==> config.mk <==
export PLATFORM = asap7
export DESIGN_NAME = airi5c_fetch_align
export DESIGN_NICKNAME = d
export VERILOG_FILES = /design/src/rtl/airi5c_fetch_align.sv
export SDC_FILE = /design/constraint.sdc
export NUM_CORES = 1
export LEC_CHECK = 0
export BUFFER_PORTS_ARGS = -buffer_cell BUFx2_ASAP7_75t_R
export CAP_MARGIN = 15
export CORE_UTILIZATION = 55
export CORNER = WC
export CTS_CLUSTER_DIAMETER = 5
export CTS_CLUSTER_SIZE = 14
export DETAILED_ROUTE_END_ITERATION = 8
export PLACE_DENSITY = 0.83
export REMOVE_ABC_BUFFERS = 1
export SYNTH_ARGS = -nofsm -noshare
export SYNTH_HDL_FRONTEND = slang
export SYNTH_SLANG_ARGS = --single-unit
export TNS_END_PERCENT = 10
==> constraint.sdc <==
# times in ps, capacitances in fF
create_clock -name clk_i -period 660 [get_ports clk_i]
set_input_delay 33 -clock clk_i [delete_from_list [all_inputs] [get_ports clk_i]]
set_output_delay 33 -clock clk_i [all_outputs]
set_load 2 [all_outputs]
==> src/rtl/airi5c_fetch_align.sv <==
// airi5c_fetch_align
// Instruction fetch front end. Issues word-aligned requests on the
// instruction memory port, buffers the returned halfwords and hands one
// aligned 16- or 32-bit instruction per handshake to decode. Instructions
// that straddle a word boundary are reassembled from two responses.
//
// Ports
//   clk_i, rst_ni          clock (rising edge), async active-low reset
//   redirect_i/_pc_i       load a new fetch PC, flush buffer and in-flight data
//   imem_req_o/_addr_o     word-aligned request, held until imem_gnt_i
//   imem_gnt_i             request accepted this cycle
//   imem_rvalid_i/_rdata_i response (one per grant), little-endian halfwords
//   imem_err_i             bus error, qualified by imem_rvalid_i
//   inst_valid_o/_ready_i  handshake towards decode
//   inst_o, pc_o           instruction and its PC
//   compressed_o           inst_o is a 16-bit instruction
//   err_o                  fetch fault at pc_o
//
// Every output comes straight from a flop: the next buffer contents are
// computed combinationally and the presented instruction is decoded from
// them before being registered.
module airi5c_fetch_align #(
  parameter int unsigned        XPR_LEN  = 32,
  parameter logic [XPR_LEN-1:0] RESET_PC = 32'h8000_0000
) (
  input  logic               clk_i,
  input  logic               rst_ni,
  input  logic               redirect_i,
  input  logic [XPR_LEN-1:0] redirect_pc_i,
  output logic               imem_req_o,
  output logic [XPR_LEN-1:0] imem_addr_o,
  input  logic               imem_gnt_i,
  input  logic               imem_rvalid_i,
  input  logic [31:0]        imem_rdata_i,
  input  logic               imem_err_i,
  output logic               inst_valid_o,
  input  logic               inst_ready_i,
  output logic [31:0]        inst_o,
  output logic [XPR_LEN-1:0] pc_o,
  output logic               compressed_o,
  output logic               err_o
);

  typedef enum logic [1:0] {
    S_REQ,
    S_RSP,
    S_DROP,
    S_HALT
  } state_t;

  localparam logic [XPR_LEN-1:0] HALF_MASK = {{(XPR_LEN-1){1'b1}}, 1'b0};
  localparam logic [XPR_LEN-1:0] WORD_MASK = {{(XPR_LEN-2){1'b1}}, 2'b00};
  localparam logic [XPR_LEN-1:0] STEP2     = XPR_LEN'(2);
  localparam logic [XPR_LEN-1:0] STEP4     = XPR_LEN'(4);

  state_t               state_q, state_n;
  logic [1:0]           count_q, count_n;
  logic [15:0]          slot_q [3];
  logic [15:0]          slot_n [3];
  logic [2:0]           serr_q, serr_n;
  logic [XPR_LEN-1:0]   fetch_addr_q, fetch_addr_n;
  logic                 skip_lo_q, skip_lo_n;
  logic [XPR_LEN-1:0]   pc_n;

  logic                 fire;
  logic                 grant;
  logic                 rsp_accept;
  logic [1:0]           pop_cnt;
  logic [1:0]           push_cnt;
  logic [1:0]           rem;
  logic                 req_n;
  logic                 valid_n;
  logic [31:0]          inst_n;
  logic                 comp_n;
  logic                 err_n;

  // A handshake coinciding with a redirect is discarded. Only responses
  // to requests issued since the last redirect are ever accepted.
  assign fire       = inst_valid_o & inst_ready_i & ~redirect_i;
  assign grant      = imem_req_o & imem_gnt_i;
  assign rsp_accept = (state_q == S_RSP) & imem_rvalid_i & ~redirect_i;

  // An error entry drains the whole buffer; otherwise pop one or two slots.
  always_comb begin
    pop_cnt = 2'd0;
    if (fire) begin
      if (err_o)             pop_cnt = count_q;
      else if (compressed_o) pop_cnt = 2'd1;
      else                   pop_cnt = 2'd2;
    end
    push_cnt = 2'd0;
    if (rsp_accept) push_cnt = skip_lo_q ? 2'd1 : 2'd2;
  end

  assign rem = count_q - pop_cnt;

  // Shift out popped halfwords, then append the response behind what is
  // left. Requests only go out at count <= 1, so rem + push never exceeds 3.
  always_comb begin
    slot_n = slot_q;
    serr_n = serr_q;
    case (pop_cnt)
      2'd1: begin
        slot_n[0] = slot_q[1];
        slot_n[1] = slot_q[2];
        serr_n[0] = serr_q[1];
        serr_n[1] = serr_q[2];
      end
      2'd2: begin
        slot_n[0] = slot_q[2];
        serr_n[0] = serr_q[2];
      end
      default: ;
    endcase
    if (rsp_accept) begin
      for (int i = 0; i < 3; i++) begin
        if (2'(i) == rem) begin
          slot_n[i] = skip_lo_q ? imem_rdata_i[31:16] : imem_rdata_i[15:0];
          serr_n[i] = imem_err_i;
        end else if (!skip_lo_q && (2'(i) == rem + 2'd1)) begin
          slot_n[i] = imem_rdata_i[31:16];
          serr_n[i] = imem_err_i;
        end
      end
    end
    count_n = redirect_i ? 2'd0 : rem + push_cnt;
  end

  // Request FSM and fetch address. A redirect overrides the +4 advance of
  // a grant in the same cycle; that grant's response is then dropped.
  always_comb begin
    state_n      = state_q;
    fetch_addr_n = fetch_addr_q;
    if (grant) fetch_addr_n = fetch_addr_q + STEP4;
    case (state_q)
      S_REQ: begin
        if (redirect_i)  state_n = grant ? S_DROP : S_REQ;
        else if (grant)  state_n = S_RSP;
      end
      S_RSP: begin
        if (redirect_i)         state_n = imem_rvalid_i ? S_REQ : S_DROP;
        else if (imem_rvalid_i) state_n = imem_err_i ? S_HALT : S_REQ;
      end
      S_DROP: begin
        if (imem_rvalid_i) state_n = S_REQ;
      end
      default: begin
        if (redirect_i) state_n = S_REQ;
      end
    endcase
    if (redirect_i) fetch_addr_n = redirect_pc_i & WORD_MASK;

    if (redirect_i)      skip_lo_n = redirect_pc_i[1];
    else if (rsp_accept) skip_lo_n = 1'b0;
    else                 skip_lo_n = skip_lo_q;

    req_n = (state_n == S_REQ) && (count_n <= 2'd1);

    if (redirect_i)                 pc_n = redirect_pc_i & HALF_MASK;
    else if (fire && !compressed_o && !err_o) pc_n = pc_o + STEP4;
    else if (fire)                  pc_n = pc_o + STEP2;
    else                            pc_n = pc_o;
  end

  // Decode the instruction that will sit at the head of the buffer next
  // cycle. A flagged slot 0, or a flagged slot 1 of a 32-bit instruction,
  // is presented as a fault with zeroed instruction bits.
  always_comb begin
    valid_n = 1'b0;
    inst_n  = 32'h0;
    comp_n  = 1'b0;
    err_n   = 1'b0;
    if (count_n != 2'd0) begin
      if (serr_n[0]) begin
        valid_n = 1'b1;
        err_n   = 1'b1;
      end else if (slot_n[0][1:0] != 2'b11) begin
        valid_n = 1'b1;
        comp_n  = 1'b1;
        inst_n  = {16'h0, slot_n[0]};
      end else if (count_n >= 2'd2) begin
        valid_n = 1'b1;
        if (serr_n[1]) err_n  = 1'b1;
        else           inst_n = {slot_n[1], slot_n[0]};
      end
    end
  end

  // State, buffer and registered outputs.
  always_ff @(posedge clk_i or negedge rst_ni) begin
    if (!rst_ni) begin
      state_q      <= S_REQ;
      count_q      <= 2'd0;
      for (int i = 0; i < 3; i++) slot_q[i] <= 16'h0;
      serr_q       <= 3'b000;
      fetch_addr_q <= RESET_PC & WORD_MASK;
      skip_lo_q    <= RESET_PC[1];
      imem_req_o   <= 1'b0;
      imem_addr_o  <= '0;
      inst_valid_o <= 1'b0;
      inst_o       <= 32'h0;
      pc_o         <= RESET_PC & HALF_MASK;
      compressed_o <= 1'b0;
      err_o        <= 1'b0;
    end else begin
      state_q      <= state_n;
      count_q      <= count_n;
      slot_q       <= slot_n;
      serr_q       <= serr_n;
      fetch_addr_q <= fetch_addr_n;
      skip_lo_q    <= skip_lo_n;
      imem_req_o   <= req_n;
      imem_addr_o  <= fetch_addr_n;
      inst_valid_o <= valid_n;
      inst_o       <= inst_n;
      pc_o         <= pc_n;
      compressed_o <= comp_n;
      err_o        <= err_n;
    end
  end

endmodule

==> asap7_excerpts/config.mk <==
# Excerpt of asap7/config.mk
# The design's config.mk overrides what is set with ?=.
export DONT_USE_CELLS          = *x1p*_ASAP7* *xp*_ASAP7*
export DONT_USE_CELLS          += SDF* ICG*
export MIN_ROUTING_LAYER       ?= M2
export MIN_CLK_ROUTING_LAYER   ?= M4
export MAX_ROUTING_LAYER       ?= M7
==> asap7_excerpts/tech.lef <==
# Excerpt of asap7/lef/asap7_tech_1x_201209.lef
LAYER M1
  TYPE ROUTING ;
  DIRECTION VERTICAL ;
  PITCH 0.036 ;
  WIDTH 0.018 ;
END M1
LAYER M2
  TYPE ROUTING ;
  DIRECTION HORIZONTAL ;
  WIDTH 0.018 ;
  PITCH 0.045 0.036 ;
END M2
LAYER M3
  TYPE ROUTING ;
  DIRECTION VERTICAL ;
  PITCH 0.036 ;
  WIDTH 0.018 ;
END M3
LAYER M4
  TYPE ROUTING ;
  DIRECTION HORIZONTAL ;
  PITCH 0.048 ;
  WIDTH 0.024 ;
END M4
LAYER M5
  TYPE ROUTING ;
  DIRECTION VERTICAL ;
  PITCH 0.048 ;
  WIDTH 0.024 ;
END M5
LAYER M6
  TYPE ROUTING ;
  DIRECTION HORIZONTAL ;
  PITCH 0.064 ;
  WIDTH 0.032 ;
END M6
LAYER M7
  TYPE ROUTING ;
  DIRECTION VERTICAL ;
  PITCH 0.064 ;
  WIDTH 0.032 ;
  TYPE ROUTING ;
  DIRECTION VERTICAL ;
END M7
# Excerpt of asap7/lef/asap7sc7p5t_28_R_1x_220121a.lef
SITE asap7sc7p5t
  CLASS CORE ;
  SIZE 0.054 BY 0.270 ;
END asap7sc7p5t
==> asap7_excerpts/setRC.tcl <==
# Excerpt of asap7/setRC.tcl
# Resistance in kohm and capacitance in fF, per um of wire. Final timing uses extracted values instead.
set_layer_rc -layer M2 -resistance 4.62311E-02 -capacitance 1.84542E-01
set_layer_rc -layer M3 -resistance 3.63251E-02 -capacitance 1.53955E-01
set_layer_rc -layer M4 -resistance 2.03083E-02 -capacitance 1.89434E-01
set_layer_rc -layer M5 -resistance 1.93005E-02 -capacitance 1.71593E-01
set_layer_rc -layer M6 -resistance 1.18619E-02 -capacitance 1.76146E-01
set_layer_rc -layer M7 -resistance 1.25311E-02 -capacitance 1.47030E-01
set_wire_rc -signal -resistance 3.23151E-02 -capacitance 1.73323E-01
set_wire_rc -clock -resistance 5.13971E-02 -capacitance 1.44549E-01
==> asap7_excerpts/cells.lib <==
/* Parts of the Liberty data used for synthesis and timing (excerpt, values as in the source).
   Cells: for some kinds of gate, the type with the most instances after synthesis of the first run.
   It also covers part of the worst setup path after synthesis of the first run. Delay tables are
   given for some arcs of that path, cut to the rows and columns near its slews and loads. Of an
   arc's conditions, only those that set its delay on the path are kept. All files have the units
   and conditions of the first. Everything else is left out. */
/* asap7/lib/NLDM/asap7sc7p5t_AO_RVT_SS_nldm_211120.lib.gz */
library (asap7sc7p5t_AO_RVT_SS_nldm_211120) {
  delay_model : table_lookup;
  capacitive_load_unit (1,ff);
  leakage_power_unit : "1pW";
  time_unit : "1ps";
  voltage_unit : "1V";
  nom_temperature : 100;
  nom_voltage : 0.63;
  operating_conditions (PVT_0P63V_100C) {
    process : 1;
    temperature : 100;
    voltage : 0.63;
  }
  lu_table_template (delay_template_7x7_x1) {
    variable_1 : input_net_transition;
    variable_2 : total_output_net_capacitance;
  }
  cell (AO21x1_ASAP7_75t_R) {
    area : 0.08748;
    leakage_power () {
      value : 1595.57;
    }
    pin (Y) {
      direction : output;
      function : "(A1 * A2) + (B)";
    }
    pin (A1) {
      direction : input;
      capacitance : 0.514506;
      rise_capacitance : 0.514506;
      fall_capacitance : 0.50706;
    }
    pin (A2) {
      direction : input;
      capacitance : 0.528252;
      rise_capacitance : 0.528014;
      fall_capacitance : 0.528252;
    }
    pin (B) {
      direction : input;
      capacitance : 0.529141;
      rise_capacitance : 0.525341;
      fall_capacitance : 0.529141;
    }
  }
  cell (AO33x2_ASAP7_75t_R) {
    area : 0.1458;
    pin (Y) {
      direction : output;
      function : "(A1 * A2 * A3) + (B1 * B2 * B3)";
      timing () {
        related_pin : "A3";
        timing_sense : positive_unate;
        timing_type : combinational;
        when : "(A1 * A2 * B1 * B2 * !B3)";
        cell_fall (delay_template_7x7_x1) {
          index_1 ("10, 20");
          index_2 ("1.44, 2.88");
          values ( \
            "64.4219, 71.0413", \
            "67.1486, 73.7626" \
          );
        }
      }
    }
    pin (A1) {
      direction : input;
      capacitance : 0.457158;
      rise_capacitance : 0.454522;
      fall_capacitance : 0.457158;
    }
    pin (A2) {
      direction : input;
      capacitance : 0.395074;
      rise_capacitance : 0.395074;
      fall_capacitance : 0.392174;
    }
    pin (A3) {
      direction : input;
      capacitance : 0.428775;
      rise_capacitance : 0.428775;
      fall_capacitance : 0.424403;
    }
    pin (B1) {
      direction : input;
      capacitance : 0.49015;
      rise_capacitance : 0.49015;
      fall_capacitance : 0.490097;
    }
    pin (B2) {
      direction : input;
      capacitance : 0.432394;
      rise_capacitance : 0.432394;
      fall_capacitance : 0.427358;
    }
    pin (B3) {
      direction : input;
      capacitance : 0.453133;
      rise_capacitance : 0.453133;
      fall_capacitance : 0.447244;
    }
  }
}
/* asap7/lib/NLDM/asap7sc7p5t_INVBUF_RVT_SS_nldm_220122.lib.gz */
library (asap7sc7p5t_INVBUF_RVT_SS_nldm_211120) {
  lu_table_template (delay_template_7x7_x1) {
    variable_1 : input_net_transition;
    variable_2 : total_output_net_capacitance;
  }
  cell (BUFx2_ASAP7_75t_R) {
    area : 0.0729;
    pin (Y) {
      direction : output;
      function : "A";
      timing () {
        related_pin : "A";
        timing_sense : positive_unate;
        timing_type : combinational;
        cell_rise (delay_template_7x7_x1) {
          index_1 ("10, 20, 40");
          index_2 ("2.88, 5.76");
          values ( \
            "31.6256, 41.1868", \
            "35.1704, 44.8399", \
            "41.9959, 51.6744" \
          );
        }
      }
    }
    pin (A) {
      direction : input;
      capacitance : 0.5065;
      rise_capacitance : 0.5065;
      fall_capacitance : 0.506375;
    }
  }
  cell (INVx1_ASAP7_75t_R) {
    area : 0.04374;
    leakage_power () {
      value : 707.158;
    }
    pin (Y) {
      direction : output;
      function : "!A";
    }
    pin (A) {
      direction : input;
      capacitance : 0.578766;
      rise_capacitance : 0.578766;
      fall_capacitance : 0.578112;
    }
  }
}
/* asap7/lib/NLDM/asap7sc7p5t_OA_RVT_SS_nldm_211120.lib.gz */
library (asap7sc7p5t_OA_RVT_SS_nldm_211120) {
  lu_table_template (delay_template_7x7_x1) {
    variable_1 : input_net_transition;
    variable_2 : total_output_net_capacitance;
  }
  cell (OA221x2_ASAP7_75t_R) {
    area : 0.23328;
    pin (Y) {
      direction : output;
      function : "(A1 * B1 * C) + (A1 * B2 * C) + (A2 * B1 * C) + (A2 * B2 * C)";
      timing () {
        related_pin : "A2";
        timing_sense : positive_unate;
        timing_type : combinational;
        when : "(!A1 * B1 * B2 * C)";
        cell_fall (delay_template_7x7_x1) {
          index_1 ("5, 10, 20");
          index_2 ("1.44, 2.88");
          values ( \
            "54.5762, 60.5912", \
            "55.6986, 61.7338", \
            "58.2502, 64.2673" \
          );
        }
      }
    }
    pin (A1) {
      direction : input;
      capacitance : 0.803396;
      rise_capacitance : 0.803396;
      fall_capacitance : 0.794871;
    }
    pin (A2) {
      direction : input;
      capacitance : 0.862698;
      rise_capacitance : 0.862698;
      fall_capacitance : 0.849471;
    }
    pin (B1) {
      direction : input;
      capacitance : 0.78509;
      rise_capacitance : 0.78509;
      fall_capacitance : 0.778616;
    }
    pin (B2) {
      direction : input;
      capacitance : 0.84716;
      rise_capacitance : 0.84716;
      fall_capacitance : 0.835798;
    }
    pin (C) {
      direction : input;
      capacitance : 0.839372;
      rise_capacitance : 0.839372;
      fall_capacitance : 0.839136;
    }
  }
}
/* asap7/lib/NLDM/asap7sc7p5t_SEQ_RVT_SS_nldm_220123.lib */
library (asap7sc7p5t_SEQ_RVT_SS_nldm_220123) {
  lu_table_template (delay_template_7x7) {
    variable_1 : input_net_transition;
    variable_2 : total_output_net_capacitance;
  }
  cell (DFFASRHQNx1_ASAP7_75t_R) {
    area : 0.37908;
    leakage_power () {
      value : 4004.39;
    }
    pin (QN) {
      direction : output;
      function : "IQN";
      timing () {
        related_pin : "CLK";
        timing_sense : non_unate;
        timing_type : rising_edge;
        cell_fall (delay_template_7x7) {
          index_1 ("5, 10");
          index_2 ("1.44, 2.88, 5.76");
          values ( \
            "89.6984, 103.894, 124.444", \
            "91.5516, 105.75, 126.286" \
          );
        }
      }
    }
    pin (CLK) {
      direction : input;
      capacitance : 0.433982;
      rise_capacitance : 0.433982;
      fall_capacitance : 0.433396;
    }
    pin (D) {
      direction : input;
      capacitance : 0.527811;
      rise_capacitance : 0.527811;
      fall_capacitance : 0.521693;
    }
    pin (RESETN) {
      direction : input;
      capacitance : 0.704025;
      rise_capacitance : 0.704025;
      fall_capacitance : 0.701066;
    }
    pin (SETN) {
      direction : input;
      capacitance : 1.02641;
      rise_capacitance : 1.02641;
      fall_capacitance : 1.0259;
    }
    ff (IQN,IQNN) {
      clear : "!SETN";
      clocked_on : "CLK";
      next_state : "!D";
      preset : "!RESETN";
    }
  }
}
/* asap7/lib/NLDM/asap7sc7p5t_SIMPLE_RVT_SS_nldm_211120.lib.gz */
library (asap7sc7p5t_SIMPLE_RVT_SS_nldm_211120) {
  lu_table_template (delay_template_7x7_x1) {
    variable_1 : input_net_transition;
    variable_2 : total_output_net_capacitance;
  }
  cell (AND2x2_ASAP7_75t_R) {
    area : 0.08748;
    leakage_power () {
      value : 2258.46;
    }
    pin (Y) {
      direction : output;
      function : "(A * B)";
    }
    pin (A) {
      direction : input;
      capacitance : 0.447496;
      rise_capacitance : 0.447496;
      fall_capacitance : 0.437154;
    }
    pin (B) {
      direction : input;
      capacitance : 0.490388;
      rise_capacitance : 0.489888;
      fall_capacitance : 0.490388;
    }
  }
  cell (AND4x1_ASAP7_75t_R) {
    area : 0.10206;
    pin (Y) {
      direction : output;
      function : "(A * B * C * D)";
      timing () {
        related_pin : "D";
        timing_sense : positive_unate;
        timing_type : combinational;
        cell_fall (delay_template_7x7_x1) {
          index_1 ("40, 80");
          index_2 ("0.72, 1.44");
          values ( \
            "35.5116, 39.6802", \
            "45.2377, 49.5984" \
          );
        }
      }
    }
    pin (A) {
      direction : input;
      capacitance : 0.553061;
      rise_capacitance : 0.552403;
      fall_capacitance : 0.553061;
    }
    pin (B) {
      direction : input;
      capacitance : 0.510941;
      rise_capacitance : 0.510941;
      fall_capacitance : 0.502132;
    }
    pin (C) {
      direction : input;
      capacitance : 0.507309;
      rise_capacitance : 0.507309;
      fall_capacitance : 0.496968;
    }
    pin (D) {
      direction : input;
      capacitance : 0.526481;
      rise_capacitance : 0.526481;
      fall_capacitance : 0.514802;
    }
  }
  cell (OR4x1_ASAP7_75t_R) {
    area : 0.10206;
    pin (Y) {
      direction : output;
      function : "(A) + (B) + (C) + (D)";
      timing () {
        related_pin : "D";
        timing_sense : positive_unate;
        timing_type : combinational;
        cell_fall (delay_template_7x7_x1) {
          index_1 ("10, 20");
          index_2 ("2.88, 5.76, 11.52");
          values ( \
            "74.318, 91.0416, 120.609", \
            "76.118, 92.8381, 122.403" \
          );
        }
      }
    }
    pin (A) {
      direction : input;
      capacitance : 0.553988;
      rise_capacitance : 0.553988;
      fall_capacitance : 0.55117;
    }
    pin (B) {
      direction : input;
      capacitance : 0.50988;
      rise_capacitance : 0.503481;
      fall_capacitance : 0.50988;
    }
    pin (C) {
      direction : input;
      capacitance : 0.505853;
      rise_capacitance : 0.497947;
      fall_capacitance : 0.505853;
    }
    pin (D) {
      direction : input;
      capacitance : 0.524946;
      rise_capacitance : 0.515291;
      fall_capacitance : 0.524946;
    }
  }
}
# Cells and area after synthesis of the first run, for the excerpt's cell types
# synth_cell_usage
cell_type	n	total_area_um2
DFFASRHQNx1	154	58.378
INVx1	124	5.424
AO21x1	113	9.885
AND2x2	97	8.486
BUFx2	70	5.103
OR4x1	23	2.347
AND4x1	7	0.714
OA221x2	2	0.467
AO33x2	1	0.146
types not in the excerpt (30)	367	41.232
all cells	958	132.182

# Slew, load and delay along the worst setup path after synthesis of the first run
# OpenSTA, ideal clock, no wires.
# synth_launch
path_type	reg2reg
launch_clock_arrival_ps	0.0
# synth_path_arcs
cell_type	arc	edges	in_slew_ps	fanout	load_cap_fF	arc_delay_ps	out_arrival_ps
DFFASRHQNx1	CLK -> QN	rise -> fall	0.0	5	3.48	106.3	106.3
AND2x2	B -> Y	fall -> fall	65.7	2	1.04	46.7	153.0
OR4x1	D -> Y	fall -> fall	15.3	5	3.20	77.1	230.2
AND4x1	D -> Y	fall -> fall	47.6	1	0.42	35.6	265.8
AO33x2	A3 -> Y	fall -> fall	11.2	1	1.12	63.3	329.1
BUFx6f	A -> Y	fall -> fall	23.1	5	5.00	32.4	361.4
OA221x2	A2 -> Y	fall -> fall	15.9	2	1.59	57.8	419.3
AOI21x1	B -> Y	fall -> rise	22.3	2	0.98	21.8	441.0
AND2x2	A -> Y	rise -> rise	29.4	6	2.96	40.6	481.6
BUFx2	A -> Y	rise -> rise	29.2	10	4.90	45.1	526.7
AND2x2	B -> Y	rise -> rise	40.5	1	0.53	35.7	562.4
# synth_capture
arrival_ps	562.4
t_required_ps	626.0
setup_slack_ps	63.7

==> qor.yml, run 1 <==
min_path:
  whs_path_depth: 4
  min_to: "slot_q[26]"
  hold_path_class: "input pin to flop"
  hold_path_startpoint: "imem_rdata_i[10]"
clocking:
  clk_pin_slew_worst_paths_ps: 25
  cts.sinks: 154
  clockRootBuffer: "BUFx4"
  clock_path_buffers: 2
  htree_num_levels: 4
  numCtsBuffers: 17
  clock_latency_ps: 127
  cts_tree: "built"
floorplanning:
  dieArea_um2: 306
  num_rows: 57
  start_util: 0.556
  die_w_um: 17.5
  chipHeight_um: 17.5
  ios: 171
  core_um2: 238
sta:
  clock_skew_ps: 10.3
  slew_viol_final: 0
  worst_pin_slew_ps: 245
  fin_crit_ps: 648
  hold_ws_ps: 3.53
  fmax_mhz: 1540
  slew-limit-headroom: 0.233
  hold_viol_final: 0
  rsz0062_at_grt: "yes"
  setup_violations: 0
  post-route-period-util: 0.982
  setup_slack_ps: 12.1
synthesis:
  synth_common_cells: "DFFASRHQNx1 (154), INVx1 (124), AO21x1 (113)"
  syn_area_um2: 132
  yosysTopAreaCellShare: 0.442
  yosysWarnings: 1
  ys_async_sr_fraction: 1.00
  synth_top_area_cell: "DFFASRHQNx1"
  syn_inst: 958
  ys.flop_type: "DFFASRHQNx1"
  synth-seq-cells: 154
  synthTopCellsByArea: "DFFASRHQNx1 (44%), AO21x1 (7.5%), AND2x2 (6.4%), NAND2x1 (4.6%), XNOR2x2 (4.5%)"
  ys_types: 39
  synth_most_common_cell: "DFFASRHQNx1"
  avgSynthCellArea_um2: 0.138
  synth-seq-area-share: 0.442
worst_setup_path:
  crit_path_top_delay_cell: "DFFASRHQNx1"
  path_common_cell: "OR4x1"
  worstPathBufferInverterCount: 2
  path_cells: "BUFx2, NAND2x1, OR4x1, AO211x2, OR4x1, OR3x1, OR4x1, OA211x2, AO21x1, BUFx2"
  crit_path_end_kind: "flop"
  reg2reg_slack_ps: 12
  r2r-start: "compressed_o"
  worstPathRequired_ps: 779
  slowest_delay_ps: 88
  crit_family: "simple AND/OR/NAND/NOR gates"
  rr_worst_depth: 10
  startpoint_type: "flop"
  worstPathArrival_ps: 767
  worstReg2RegEnd: "pc_o[20]"
  cp_max_fo: 6
  crit_type: "flop to flop"
global_routing:
  grt_pass1_wl_um: 4830
  grt_pass1_vias: 9719
  grt_max_degree: 83
  grt.total_usage: 0.122
  overflow: 0
routing:
  drtIter0Drc: 239
  routedLengthm2_um: 960
  drc_errors: 0
  m3_length_um: 1570
  wl_per_cell_um: 2.01
  via_per_inst: 6.92
  num_vias: 10500
  wl_m4_um: 453
  drtPass1Iterations: 4
  wirelength_um: 3060
  ant_nets: 0
flow_run:
  maxCapViolations: 0
pwr:
  p_leak_uw: 1.75
  ir_worst_vdd_v: 0.00195
  power.density_mw_per_mm2: 3990
final_layout:
  post-route-util: 0.702
  area_growth_pct: 26.2
  fillers: 1123
  seqCellArea_um2: 58.4
  nets: 1468
  diodes: 0
  multi_input_area_um2: 61.9
  drive_gt1_frac: 0.451
status:
  outcome: "complete, no violations"
placed_design:
  hpwl_um: 2100
  place_congestion: 0.578
  place_ws_ps: 12.6
  io_buffers: 166
[area by class of cell]
type	count	area share
timing repair buffer	345	0.153
sequential	154	0.350
clock buffer	17	0.0202
inverter	128	0.0339
multi-input combinational	594	0.371
tie	157	0.0412
tap	114	0.0199
clock inverter	14	0.0110
[through the flow]
step | std cells | area (um^2) | setup TNS, ps | power, uW
floorplan | 1033 | 133 | -902 | 415
global placement | 1338 | 150 | 0 | 462
detailed placement | 1338 | 150 | 0 | 465
CTS | 1513 | 166 | 0 | 664
global route | 1523 | 167 | -0.851 | 687
finish | 1523 | 167 | 0 | 666
[cells by family after synthesis]
group	Yosys count	share of synthesized area
AND/OR/NAND/NOR	302	0.211
XOR/XNOR	38	0.0461
AO/OA/AOI/OAI	254	0.211
other	2	0.000662
buffers and inverters	208	0.0898
flip-flops	154	0.442
[worst max-delay path by stage]
| stage | from | end | slack (ps) | cells after the start |
|---|---|---|---|---|
| 2_1_floorplan | compressed_o | inst_o[2] | -30 | 8 |
| 3_3_place_gp | err_o | inst_o[11] | 19 | 9 |
| 3_5_place_dp | err_o | inst_o[11] | 13 | 9 |
| 4_1_cts | err_o | inst_o[8] | 4 | 9 |
| 5_1_grt | compressed_o | pc_o[20] | -0.9 | 10 |
| 6_report | compressed_o | pc_o[20] | 12 | 10 |
[worst reg2reg max path, stage by stage (launching register included)]
cell and delay [ps]:
DFFASRHQNx1 88, BUFx2 44, NAND2x1 22, OR4x1 87, AO211x2 59, OR4x1 80, OR3x1 68, OR4x1 70
OA211x2 58, AO21x1 36, BUFx2 30
[report_power, final]
part / internal (uW) / switching [uW] / total [uW]
logic: 120 / 105 / 226
clock network: 94.0 / 93.2 / 187
registers: 226 / 27.1 / 253
total: 440 / 225 / 666
[timing repair]
| action | 4_1_cts | 5_1_grt |
|---|---|---|
| setup buffers | 0 | 3 |
| endpoints found under the hold margin | 207 | 7 |
| hold buffers | 144 | 7 |
| setup endpoints to repair | 0 | 15 |
[layer usage]
metal / track usage / vias up / share of wire
M7: 0 / - / 0
M6: 0 / 0 / 0
M5: 0.0271 / 2 / 0.026
M4: 0.0334 / 116 / 0.15
M3: 0.256 / 875 / 0.51
M2: 0.280 / 5643 / 0.31
M1: - / 3900 / -
[cell usage in the layout (no fill, tap or decap), types with 4 or more instances in the layout]
master,instances
BUFx2,335
DFFASRHQNx1,154
TIEHIx1,154
INVx1,124
AO21x1,112
AND2x2,97
NAND2x1,70
OA21x2,43
XNOR2x2,37
OR3x1,36
OAI21x1,29
OR4x1,23
OA211x2,21
OR2x2,20
AO222x2,19
BUFx10,16
AND3x1,15
NOR2x1,12
AND2x4,10
OR5x1,9
AND4x1,7
AO22x1,6
AOI21x1,6
BUFx3,6
INVx2,4
AO221x1,4
[flip-flops by register name (all words and copies together), names as in the netlist]
| signal | flops |
|---|---|
| err_o | 1 |
| state_q | 2 |
| compressed_o | 1 |
| imem_addr_o | 1 |
| fetch_addr_q | 30 |
| pc_o | 31 |
| serr_q | 3 |
| slot_q | 48 |
| inst_o | 32 |
| skip_lo_q | 1 |
| inst_valid_o | 1 |
| imem_req_o | 1 |
| count_q | 2 |
No activity file was read; power rests on OpenSTA's default activity.
==> run 2: changes to the inputs <==
--- a/config.mk
+++ b/config.mk
@@ -7,13 +7,14 @@
 export LEC_CHECK = 0
 export BUFFER_PORTS_ARGS = -buffer_cell BUFx2_ASAP7_75t_R
 export CAP_MARGIN = 15
-export CORE_UTILIZATION = 55
+export CORE_UTILIZATION = 25
 export CORNER = WC
 export CTS_CLUSTER_DIAMETER = 5
 export CTS_CLUSTER_SIZE = 14
 export DETAILED_ROUTE_END_ITERATION = 8
-export PLACE_DENSITY = 0.83
+export PLACE_DENSITY = 0.48
 export REMOVE_ABC_BUFFERS = 1
+export SKIP_LAST_GASP = 1
 export SYNTH_ARGS = -nofsm -noshare
 export SYNTH_HDL_FRONTEND = slang
 export SYNTH_SLANG_ARGS = --single-unit
==> run 2 against run 1 <==
Net effect:
- the flow now finishes with violations (negative hold slack)
- design area is essentially flat
- global-route usage shrank 5.2 points
- routed wire length grew 17%
- worst hold slack lost 5.0 ps
- setup slack gained 14 ps
- flip-flop and latch count is the same
- die area grew 100%
- cell count is the same
- sequential power is essentially flat
- critical endpoint is now inst_o[31]
==> qor.yml, run 2 (synthesis results as in run 1) <==
floorplanning:
  ios: 171
  num_rows: 84
  chipHeight_um: 25.0
  start_util: 0.254
  die_w_um: 25.0
  core_um2: 521
  dieArea_um2: 625
final_layout:
  largestRegisters: "slot_q (48), inst_o (32), pc_o (31)"
  diodes: 0
  fillers: 2495
  post-route-util: 0.320
  final_cell_count_no_fill: 1523
  area_growth_pct: 26.1
  multi_input_area_um2: 61.9
  nets: 1413
  top_register: "slot_q"
  final_cell_mix: "BUFx2 (278), DFFASRHQNx1 (154), TIEHIx1 (154), INVx1 (124), AO21x1 (112)"
  seqCellArea_um2: 58.4
  drive_gt1_frac: 0.430
  final_common_cell: "BUFx2"
  largest_reg_flops: 48
clocking:
  clock_latency_ps: 117
  htree_num_levels: 4
  clk_pin_slew_worst_paths_ps: 20
  clock_path_buffers: 2
  numCtsBuffers: 17
  cts.sinks: 154
  postCtsSetupRepairBufs: 0
  clockRootBuffer: "BUFx8"
  cts_tree: "built"
routing:
  wl_m4_um: 367
  ant_nets: 0
  drtIter0Drc: 223
  routed.top_layer: "M5"
  drc_errors: 0
  drtPass1Iterations: 4
  routedLengthm2_um: 1530
  via_per_inst: 6.68
  wl_per_cell_um: 2.35
  num_vias: 10200
  m3_length_um: 1610
  wirelength_um: 3580
placed_design:
  place_congestion: 0.555
  dp_cells: 1397
  place_ws_ps: 19.0
  io_buffers: 166
  hpwl_um: 2520
worst_setup_path:
  r2r-start: "inst_valid_o"
  cp_max_fo: 33
  worstReg2RegEnd: "inst_o[31]"
  rr_worst_depth: 9
  crit_path_end_kind: "flop"
  worstPathRequired_ps: 741
  startpoint_type: "flop"
  reg2reg_slack_ps: 26
  crit_type: "flop to flop"
  worstPathArrival_ps: 715
status:
  failed_checks: "negative hold slack"
  outcome: "complete, but fails checks"
sta:
  hold_ws_ps: -1.45
  fin_crit_ps: 634
  setup_slack_ps: 26.2
  slew_viol_final: 0
  setup_violations: 0
  post-route-period-util: 0.960
  hold_viol_final: 1
  slew-limit-headroom: 0.246
  fmax_mhz: 1580
  clock_skew_ps: 9.25
  worst_pin_slew_ps: 241
  rsz0062_at_grt: "no"
min_path:
  hold_path_class: "input pin to async pin"
pwr:
  power.density_mw_per_mm2: 4460
  power_uw: 743
  ir_worst_vdd_v: 0.00144
  p_leak_uw: 1.76
global_routing:
  grt_pass1_vias: 9378
  grt_max_degree: 73
  grt.total_usage: 0.0697
  grt_pass1_wl_um: 5320
  overflow: 0
flow_run:
  maxCapViolations: 0
## run 2: layer usage
layer	vias up	track usage
M5	0	0.0130
M7	-	0
M2	5759	0.170
M3	545	0.129
M1	3791	-
M4	72	0.0302
M6	0	0
## run 2: final cells by class
| cell class | instances | area share |
|---|---|---|
| Clock buffer | 22 | 0.0376 |
| Clock inverter | 10 | 0.00700 |
| Inverter | 128 | 0.0339 |
| Multi-Input combinational cell | 594 | 0.371 |
| Sequential cell | 154 | 0.350 |
| Tap cell | 168 | 0.0294 |
| Tie cell | 157 | 0.0412 |
| Timing Repair Buffer | 290 | 0.129 |
## run 2: critical path: stages, from the launching register on
cell	delay, ps
DFFASRHQNx1	114
INVx2	32
AND3x1	88
AND4x1	61
AO33x2	66
NOR2x2	36
BUFx6f	58
NAND2x1	42
OA211x2	49
AND4x1	48
## run 2: where the power goes
part           total [uW]  switching (uW)  internal [uW]
combinational         222             105            116
sequential            253            26.4            226
clock                 268             103            165
total                 743             234            507
## run 2: worst max path at each step
stage | start | endpoint | slack [ps] | cells past startpoint
2_1_floorplan | compressed_o | inst_o[2] | -30 | 8
3_3_place_gp | err_o | inst_o[31] | 22 | 9
3_5_place_dp | err_o | inst_o[31] | 19 | 9
4_1_cts | compressed_o | inst_o[31] | 14 | 9
5_1_grt | inst_valid_o | inst_o[2] | 3 | 8
6_report | inst_valid_o | inst_o[31] | 26 | 9
## run 2: metrics by stage
step,instance area [um^2],setup TNS [ps]
floorplan,133,-902
global placement,152,0
detailed placement,152,0
CTS,167,0
global route,167,0
finish,167,0
## run 2: repair_timing
| action | 4_1_cts | 5_1_grt |
|---|---|---|
| hold buffers | 92 | 2 |
| setup endpoints to repair | 0 | 1 |
| endpoints found under the hold margin | 190 | 2 |
